## src/rtl/crt_cookie_gen.sv

```systemverilog
// rtl/crt_cookie_gen.sv - CRT status-path cookie injector: tick counter, timed
// MSB-first cookie window on test, noice pass-through otherwise.
module crt_cookie_gen #(
  parameter int                CNT_W     = 12,
  parameter logic [CNT_W-1:0]  TRIGGER   = 12'hB68,
  parameter int                COOKIE_W  = 8,
  parameter logic [COOKIE_W-1:0] COOKIE  = 8'hB2,
  parameter int                BIT_TICKS = 8,
  parameter bit                ONESHOT   = 1'b0,
  parameter int                SENT_W    = 8
) (
  input  logic                clk,
  input  logic                reset,
  input  logic                ena,
  input  logic                noice,
  input  logic                cookie_we,
  input  logic [COOKIE_W-1:0] cookie_din,
  input  logic                arm,
  output logic                test,
  output logic                busy,
  output logic                done,
  output logic [SENT_W-1:0]   sent_cnt
);

  localparam int IDX_W = (COOKIE_W > 1) ? $clog2(COOKIE_W) : 1;
  localparam int SUB_W = (BIT_TICKS > 1) ? $clog2(BIT_TICKS) : 1;
  localparam logic [IDX_W-1:0] IDX_MSB  = IDX_W'(COOKIE_W - 1);
  localparam logic [SUB_W-1:0] SUB_LAST = SUB_W'(BIT_TICKS - 1);

  if (COOKIE_W * BIT_TICKS > 2 ** CNT_W) begin : g_window_too_long
    $error("crt_cookie_gen: cookie window longer than counter frame");
  end

  typedef enum logic {IDLE, SEND} state_t;

  state_t              state, state_nxt;
  logic [CNT_W-1:0]    cnt, cnt_nxt;
  logic [COOKIE_W-1:0] cookie_reg, cookie_nxt;
  logic [COOKIE_W-1:0] shift, shift_nxt;
  logic [IDX_W-1:0]    bit_idx, idx_nxt, cur_idx;
  logic [SUB_W-1:0]    sub, sub_nxt, cur_sub;
  logic                armed, armed_nxt;
  logic                test_nxt, done_nxt;
  logic [SENT_W-1:0]   sent_nxt;
  logic                trig, in_win, last, cur_bit;

  // The trigger tick is itself window tick 0, so it is resolved combinationally
  // from cookie_reg rather than waiting a tick for the shift register.
  always_comb begin
    trig    = ena && (state == IDLE) && (cnt == TRIGGER) && armed;
    in_win  = trig || (ena && (state == SEND));
    cur_idx = trig ? IDX_MSB : bit_idx;
    cur_sub = trig ? '0 : sub;
    cur_bit = trig ? cookie_reg[cur_idx] : shift[cur_idx];
    last    = in_win && (cur_idx == '0) && (cur_sub == SUB_LAST);

    state_nxt  = state;
    cnt_nxt    = ena ? cnt + 1'b1 : cnt;
    test_nxt   = test;
    idx_nxt    = bit_idx;
    sub_nxt    = sub;
    shift_nxt  = trig ? cookie_reg : shift;
    cookie_nxt = (cookie_we && (state == IDLE)) ? cookie_din : cookie_reg;
    done_nxt   = last;
    sent_nxt   = (last && (sent_cnt != '1)) ? sent_cnt + 1'b1 : sent_cnt;
    armed_nxt  = 1'b1;

    if (ena) test_nxt = in_win ? cur_bit : noice;

    if (in_win) begin
      state_nxt = last ? IDLE : SEND;
      if (cur_sub == SUB_LAST) begin
        sub_nxt = '0;
        idx_nxt = cur_idx - 1'b1;
      end else begin
        sub_nxt = cur_sub + 1'b1;
        idx_nxt = cur_idx;
      end
    end

    // A re-arm wins over the clear so an arm during the window is not lost.
    if (ONESHOT) begin
      if (arm)       armed_nxt = 1'b1;
      else if (trig) armed_nxt = 1'b0;
      else           armed_nxt = armed;
    end
  end

  always_ff @(posedge clk or posedge reset) begin
    if (reset) begin
      state      <= IDLE;
      cnt        <= '0;
      test       <= 1'b0;
      done       <= 1'b0;
      sent_cnt   <= '0;
      cookie_reg <= COOKIE;
      shift      <= '0;
      bit_idx    <= '0;
      sub        <= '0;
      armed      <= 1'b1;
    end else begin
      state      <= state_nxt;
      cnt        <= cnt_nxt;
      test       <= test_nxt;
      done       <= done_nxt;
      sent_cnt   <= sent_nxt;
      cookie_reg <= cookie_nxt;
      shift      <= shift_nxt;
      bit_idx    <= idx_nxt;
      sub        <= sub_nxt;
      armed      <= armed_nxt;
    end
  end

  assign busy = (state == SEND);

endmodule

```

## config.mk

```make
export PLATFORM = asap7
export DESIGN_NAME = crt_cookie_gen
export DESIGN_NICKNAME = d
export VERILOG_FILES = /design/src/rtl/crt_cookie_gen.sv
export SDC_FILE = /design/constraint.sdc
export NUM_CORES = 1
export LEC_CHECK = 0
export ABC_AREA = 0
export BUFFER_PORTS_ARGS = -buffer_cell BUFx4_ASAP7_75t_R
export CELL_PAD_IN_SITES_DETAIL_PLACEMENT = 0
export CELL_PAD_IN_SITES_GLOBAL_PLACEMENT = 1
export CORE_UTILIZATION = 44
export CORNER = WC
export DETAILED_ROUTE_END_ITERATION = 16
export PLACE_DENSITY = 0.77
export RECOVER_POWER = 25
export SLEW_MARGIN = 20
export SYNTH_ARGS = -nofsm -noshare
export SYNTH_HDL_FRONTEND = slang
export SYNTH_SLANG_ARGS = --single-unit
```

## constraint.sdc

```tcl
# times in ps, capacitances in fF
create_clock -name clk -period 420 [get_ports clk]
set_input_delay 42 -clock clk [delete_from_list [all_inputs] [get_ports clk]]
set_output_delay 42 -clock clk [all_outputs]
set_load 0.5 [all_outputs]
```

==> results.yml, run 1 <==
placed_design:
  routabilityCongestion: 0.554
  place_area_um2: 41.0
  io_buffers: 23
  dpl.hpwl_um: 418
timing:
  worst_pin_slew_ps: 222
  final_hold_viol_count: 0
  fmax_mhz: 2430
  finalSetupViolations: 0
  finClkSkew_ps: 8.98
  post-route-period-util_pct: 97.9
  slew_viol_final: 0
  rsz0062_at_grt: "false"
  relSlewSlack_pct: 30.7
  period_needed_ps: 411
route:
  wire_per_inst_um: 1.37
  ant_nets: 0
  viasPerCell: 5.67
  drt_first_pass_iters: 2
  wl_um: 521
  drt-initial-drc-count: 41
  drc: 0
  num_vias: 2150
setup_path:
  critPathLaunchType: "flip-flop"
  cp_top_family: "simple AND/OR/NAND/NOR gates"
  cp_max_fo: 5
  critPathCaptureType: "flip-flop"
  ff2ff_setup_slack_ps: 9
  path_cells: "OR5x1 -> OR3x1 -> OR2x2 -> AND4x2 -> BUFx3 -> XNOR2x2"
  required_ps: 483
  critPathMaxStageDelay_ps: 106
  cp_num_buf_inv: 1
  slowest_stage: "DFFASRHQNx1"
  timing.rr.start: "sent_cnt[4]$_DFFE_PP0P_"
  crit_type: "reg2reg"
  r2r_cells: 6
  worstPathArrival_ps: 475
  reg2reg_to: "sent_cnt[0]$_DFFE_PP0P_"
global_route:
  grt_pass1_wl_um: 892
  track_usage_pct: 6.21
  grt_overflow_total: 0
  grt_start_max_net_pins: 21
  grt_pass1_vias: 1959
final_layout:
  postLayoutCoreUtil_pct: 59.6
  multi_input_area_um2: 14.3
  seq_area_um2: 17.1
  antenna_cells: 0
  postLayoutCellArea_um2: 42.5
  largest_register_ffs: 12
  top_register: "cnt"
  drive_gt1_share_pct: 39.4
  num-nets-final: 330
  area_growth_pct: 30.8
  layout.filler_cells: 402
status:
  outcome: "finished, final reports clean"
pwr:
  clkPwrFrac_pct: 20.4
  p_int_w: 0.000165
  power_density_nw_per_um2: 5670
  p_seq_share_pct: 49.7
  p_leak_nw: 425
  p_sw_share_pct: 31.5
  switchingPower_w: 0.0000759
  pwr-share-comb_pct: 29.9
  ir_worst_vdd_uv: 1390
synth:
  synth_flop_cell: "DFFASRHQNx1"
  syn_area_per_cell_um2: 0.163
  synth_area_um2: 32.5
  ys_top_cells_by_area: "DFFASRHQNx1, XNOR2x2, AOI21x1, OA21x2, AND3x1"
  yosysSeqAreaShare_pct: 52.4
  ys_async_sr_fraction_pct: 100
  synth_top_area_cell: "DFFASRHQNx1"
  yosys-top-cells-count: "DFFASRHQNx1, INVx1, AND3x1, NAND2x1, OA21x2"
  synthCells: 200
  ys_ff_latch: 45
  synthDistinctLibCells: 31
  post-synth-top-count-cell: "DFFASRHQNx1"
  ys_warn_count: 1
  synth_top_area_share_pct: 52.4
clock_tree:
  clock_latency_ps: 83
  cts_buffers: 5
  cts-root-buf: "BUFx2"
  cts_tree: "built"
  clock_sinks: 45
  clock_path_buffers: 2
  cts_max_level: 2
  clkTransAtPathRegs_ps: 61
floorplanning:
  ios: 25
  core_um2: 71.4
  rows: 31
  die_y_um: 10.6
  die-area_um2: 112
  start_util_pct: 45.5
  die_w_um: 10.6
run:
  cap_violations: 0
hold_path:
  min_path_type: "in2reg"
  min-delay-start: "ena"
  min_to: "cnt[0]$_DFFE_PP0P_"
  whs_path_depth: 2
-- worst max path at each step --
| stage | from | end | slack (ps) | cells after the start |
|---|---|---|---|---|
| finish | sent_cnt[4]$_DFFE_PP0P_ | sent_cnt[0]$_DFFE_PP0P_ | 9 | 6 |
| global route | cnt[0]$_DFFE_PP0P_ | sent_cnt[4]$_DFFE_PP0P_ | 0.3 | 6 |
| CTS | sent_cnt[4]$_DFFE_PP0P_ | sent_cnt[0]$_DFFE_PP0P_ | 3 | 6 |
| detailed placement | sent_cnt[4]$_DFFE_PP0P_ | sent_cnt[0]$_DFFE_PP0P_ | -10 | 6 |
| global placement | sent_cnt[4]$_DFFE_PP0P_ | sent_cnt[0]$_DFFE_PP0P_ | -8 | 6 |
| floorplan | busy$_DFFE_PP0P_ | sent_cnt[4]$_DFFE_PP0P_ | -27 | 7 |
-- placed cells by master, fill, tap and decap left out, types with 12 or more instances in the layout --
cell type,instances
BUFx4,23
AOI21x1,12
BUFx2,50
INVx1,21
TIEHIx1,45
OA21x2,13
AND3x1,14
NAND2x1,13
DFFASRHQNx1,45
-- stage by stage --
stage               instances  hold slack, ps  power, W  setup slack [ps]  setup TNS, ps
floorplan                 244            56.8  0.000172             -26.5          -70.8
global placement          359            83.6  0.000191             -7.89          -7.89
detailed placement        359            84.0  0.000192             -10.0          -10.0
CTS                       376            11.5  0.000240              3.39              0
global route              379            5.49  0.000250             0.299              0
finish                    379            11.7  0.000241              8.84              0
-- metal layers --
metal / wire (µm) / part of all wire (%) / vias to the layer above / GRT usage [%]
M6: 0 / 0 / 0 / 0
M1: - / - / 856 / -
M3: 244 / 47 / 76 / 11.5
M2: 222 / 43 / 1203 / 15.1
M4: 40 / 7.7 / 15 / 1.96
M7: 0 / 0 / - / 0
M5: 15 / 2.9 / 0 / 2.11
-- cell type report --
type	instances	share of cell area (%)
Inverter	22	2.36
Sequential cell	45	40.1
Tap cell	62	4.25
Multi-Input combinational cell	128	33.6
Timing Repair Buffer	69	13.5
Clock buffer	7	1.44
Tie cell	45	4.63
Clock inverter	1	0.171
-- what timing repair did --
item / 4_1_cts / 5_1_grt
setup buffers: 0 / 3
gates resized for setup: 2 / 1
endpoints found under the setup margin: 4 / 7
hold buffers: 9 / 0
pin swaps: 0 / 7
endpoints found under the hold margin: 20 / 0
-- logic make-up (layout without fill, tap and decap cells) --
kind of cell / after synthesis / count (layout) / share of synthesized area [%]
other: 1 / 45 / 0.134
XOR/XNOR: 16 / 16 / 8.02
flip-flops: 45 / 45 / 52.4
AO/OA/AOI/OAI: 41 / 41 / 14.0
AND/OR/NAND/NOR: 71 / 71 / 20.9
buffers and inverters: 26 / 99 / 4.44
-- power by group through the flow --
| stage | logic [W] | registers (W) | clock network, W |
|---|---|---|---|
| after floorplan | 0.0000452 | 0.000127 | 0 |
| after global placement | 0.0000677 | 0.000123 | 0 |
| after detailed placement | 0.0000684 | 0.000123 | 0 |
| after CTS | 0.0000697 | 0.000121 | 0.0000500 |
| after global routing | 0.0000760 | 0.000122 | 0.0000528 |
| final | 0.0000722 | 0.000120 | 0.0000493 |
Power figures use the tool's default switching activity.
==> run 2, diff against run 1 <==
- CORE_ASPECT_RATIO: unset -> 0.75
==> run 2 against run 1 <==
Against the previous run: critical path depth down 1; hold slack better by 3.9 ps; routed wire length is 3.1% higher; count of clock-buffer cells in the layout rose by 1; utilization shrank 0.40 points; final area up 0.21%; sequential cell count unchanged; sequential power barely moved; cell count fell by 1.6%; first-iteration DRC count rose by 4.9%; register-to-register slack lost 3 ps; critical path type unchanged; largest cell class unchanged.
==> results.yml, run 2 (synthesis gave the netlist of run 1 again) <==
status:
  outcome: "finished, final reports clean"
floorplanning:
  ios: 25
  die_w_um: 11.9
  rows: 27
  start_util_pct: 45.2
  core_um2: 72.0
  die_y_um: 9.45
  die-area_um2: 113
pwr:
  ir_worst_vdd_uv: 1660
  p_sw_share_pct: 30.1
  switchingPower_w: 0.0000753
  p_seq_share_pct: 48.0
  p_leak_nw: 432
  p_int_w: 0.000175
  pwr-share-comb_pct: 29.4
  power_density_nw_per_um2: 5870
  clkPwrFrac_pct: 22.6
setup_path:
  startpoint: "busy$_DFFE_PP0P_"
  critPathLaunchType: "flip-flop"
  cp_max_fo: 5
  reg2reg_to: "sent_cnt[4]$_DFFE_PP0P_"
  r2r_cells: 5
  path_cells: "OR5x1 -> NOR2x2 -> AND4x2 -> AND4x1 -> XNOR2x1"
  crit_type: "reg2reg"
  slowest_stage: "DFFASRHQNx1"
  timing.rr.start: "busy$_DFFE_PP0P_"
  critPathMaxStageDelay_ps: 121
  ff2ff_setup_slack_ps: 6
  required_ps: 482
  cp-endpoint: "sent_cnt[4]$_DFFE_PP0P_"
  worstPathArrival_ps: 477
  critPathCaptureType: "flip-flop"
timing:
  finalSetupViolations: 0
  post-route-period-util_pct: 98.7
  period_needed_ps: 414
  rsz0062_at_grt: "true"
  fmax_mhz: 2410
  finClkSkew_ps: 9.45
  relSlewSlack_pct: 21.6
  slew_viol_final: 0
  tns_ps: 0
  final_hold_viol_count: 0
  worst_pin_slew_ps: 251
placed_design:
  routabilityCongestion: 0.522
  dpl.hpwl_um: 440
  io_buffers: 23
  dpl.cell_count: 352
global_route:
  grt_start_max_net_pins: 19
  track_usage_pct: 6.51
  grt_pass1_vias: 2045
  grt_pass1_wl_um: 927
  grt_overflow_total: 0
final_layout:
  final_cell_mix: "BUFx2, DFFASRHQNx1, TIEHIx1"
  antenna_cells: 0
  area_growth_pct: 31.1
  layout_commonest_cell: "BUFx2"
  drive_gt1_share_pct: 39.8
  top_register: "cnt"
  num-nets-final: 332
  largest_register_ffs: 12
  layout.cells.non_filler: 373
hold_path:
  whs_path_depth: 2
  min_path_type: "in2reg"
clock_tree:
  clock_path_buffers: 2
  clock_sinks: 45
  clkTransAtPathRegs_ps: 61
  cts_buffers: 5
  cts-root-buf: "BUFx2"
  cts_max_level: 2
  cts_tree: "built"
  clock_latency_ps: 81
route:
  drt_first_pass_iters: 3
  drt-initial-drc-count: 43
  wire_per_inst_um: 1.44
  ant_nets: 0
  num_vias: 2130
  drc: 0
  viasPerCell: 5.71
  wl_um: 537
run:
  cap_violations: 0
## run 2: through the flow
stage | hold slack [ps] | power, W | worst slack (ps) | util [%] | area [µm²]
6_report | 15.6 | 0.000250 | 5.62 | 59.2 | 42.6
5_1_grt | 9.49 | 0.000260 | -6.51 | 59.2 | 42.6
4_1_cts | 12.4 | 0.000250 | 2.60 | 58.7 | 42.3
3_5_place_dp | 84.0 | 0.000193 | -8.31 | 56.6 | 40.8
3_3_place_gp | 83.2 | 0.000192 | -4.04 | 56.6 | 40.8
2_1_floorplan | 56.8 | 0.000172 | -26.5 | - | 34.7
## run 2: worst min-delay path by stage
stage                              start                         to
finish                               ena         cnt[0]$_DFFE_PP0P_
global route                         ena         cnt[0]$_DFFE_PP0P_
CTS                                reset    sent_cnt[1]$_DFFE_PP0P_
detailed placement  shift[2]$_DFFE_PP0P_       shift[2]$_DFFE_PP0P_
global placement    shift[2]$_DFFE_PP0P_       shift[2]$_DFFE_PP0P_
floorplan                  cookie_din[0]  cookie_reg[0]$_DFFE_PP0P_
## run 2: final cells by class
cell class | count | area (µm²)
fill | 416 | 29.4
sequential | 45 | 17.1
multi-input combinational | 128 | 14.3
timing repair buffer | 71 | 5.89
tie | 45 | 1.97
tap | 54 | 1.57
inverter | 22 | 1.01
clock buffer | 8 | 0.846
## run 2: repair_timing
item,CTS,global route
resized for setup,2,2
hold buffers,9,0
setup buffers,0,4
hold endpoints to repair,20,0
pin swaps,0,9
endpoints found under the setup margin,3,6
## run 2: per-layer routing
layer	routed length, µm	global-route usage, %
M2	241	16.1
M3	233	11.7
M7	0	0
M6	0	0
M5	17	2.11
M4	44	2.18
## run 2: power groups by stage
stage	clock, W	sequential, W	combinational (W)
floorplan	0	0.000127	0.0000452
global placement	0	0.000123	0.0000690
detailed placement	0	0.000123	0.0000700
CTS	0.0000581	0.000121	0.0000712
global route	0.0000609	0.000122	0.0000775
finish	0.0000566	0.000120	0.0000737
## run 2: worst max-delay path, delay by kind of cell (launching register included)
family / cells / cell delay, ps
xor gates and xnor gates: 1 / 36
DFF: 1 / 121
and+or+nand+nor: 4 / 237
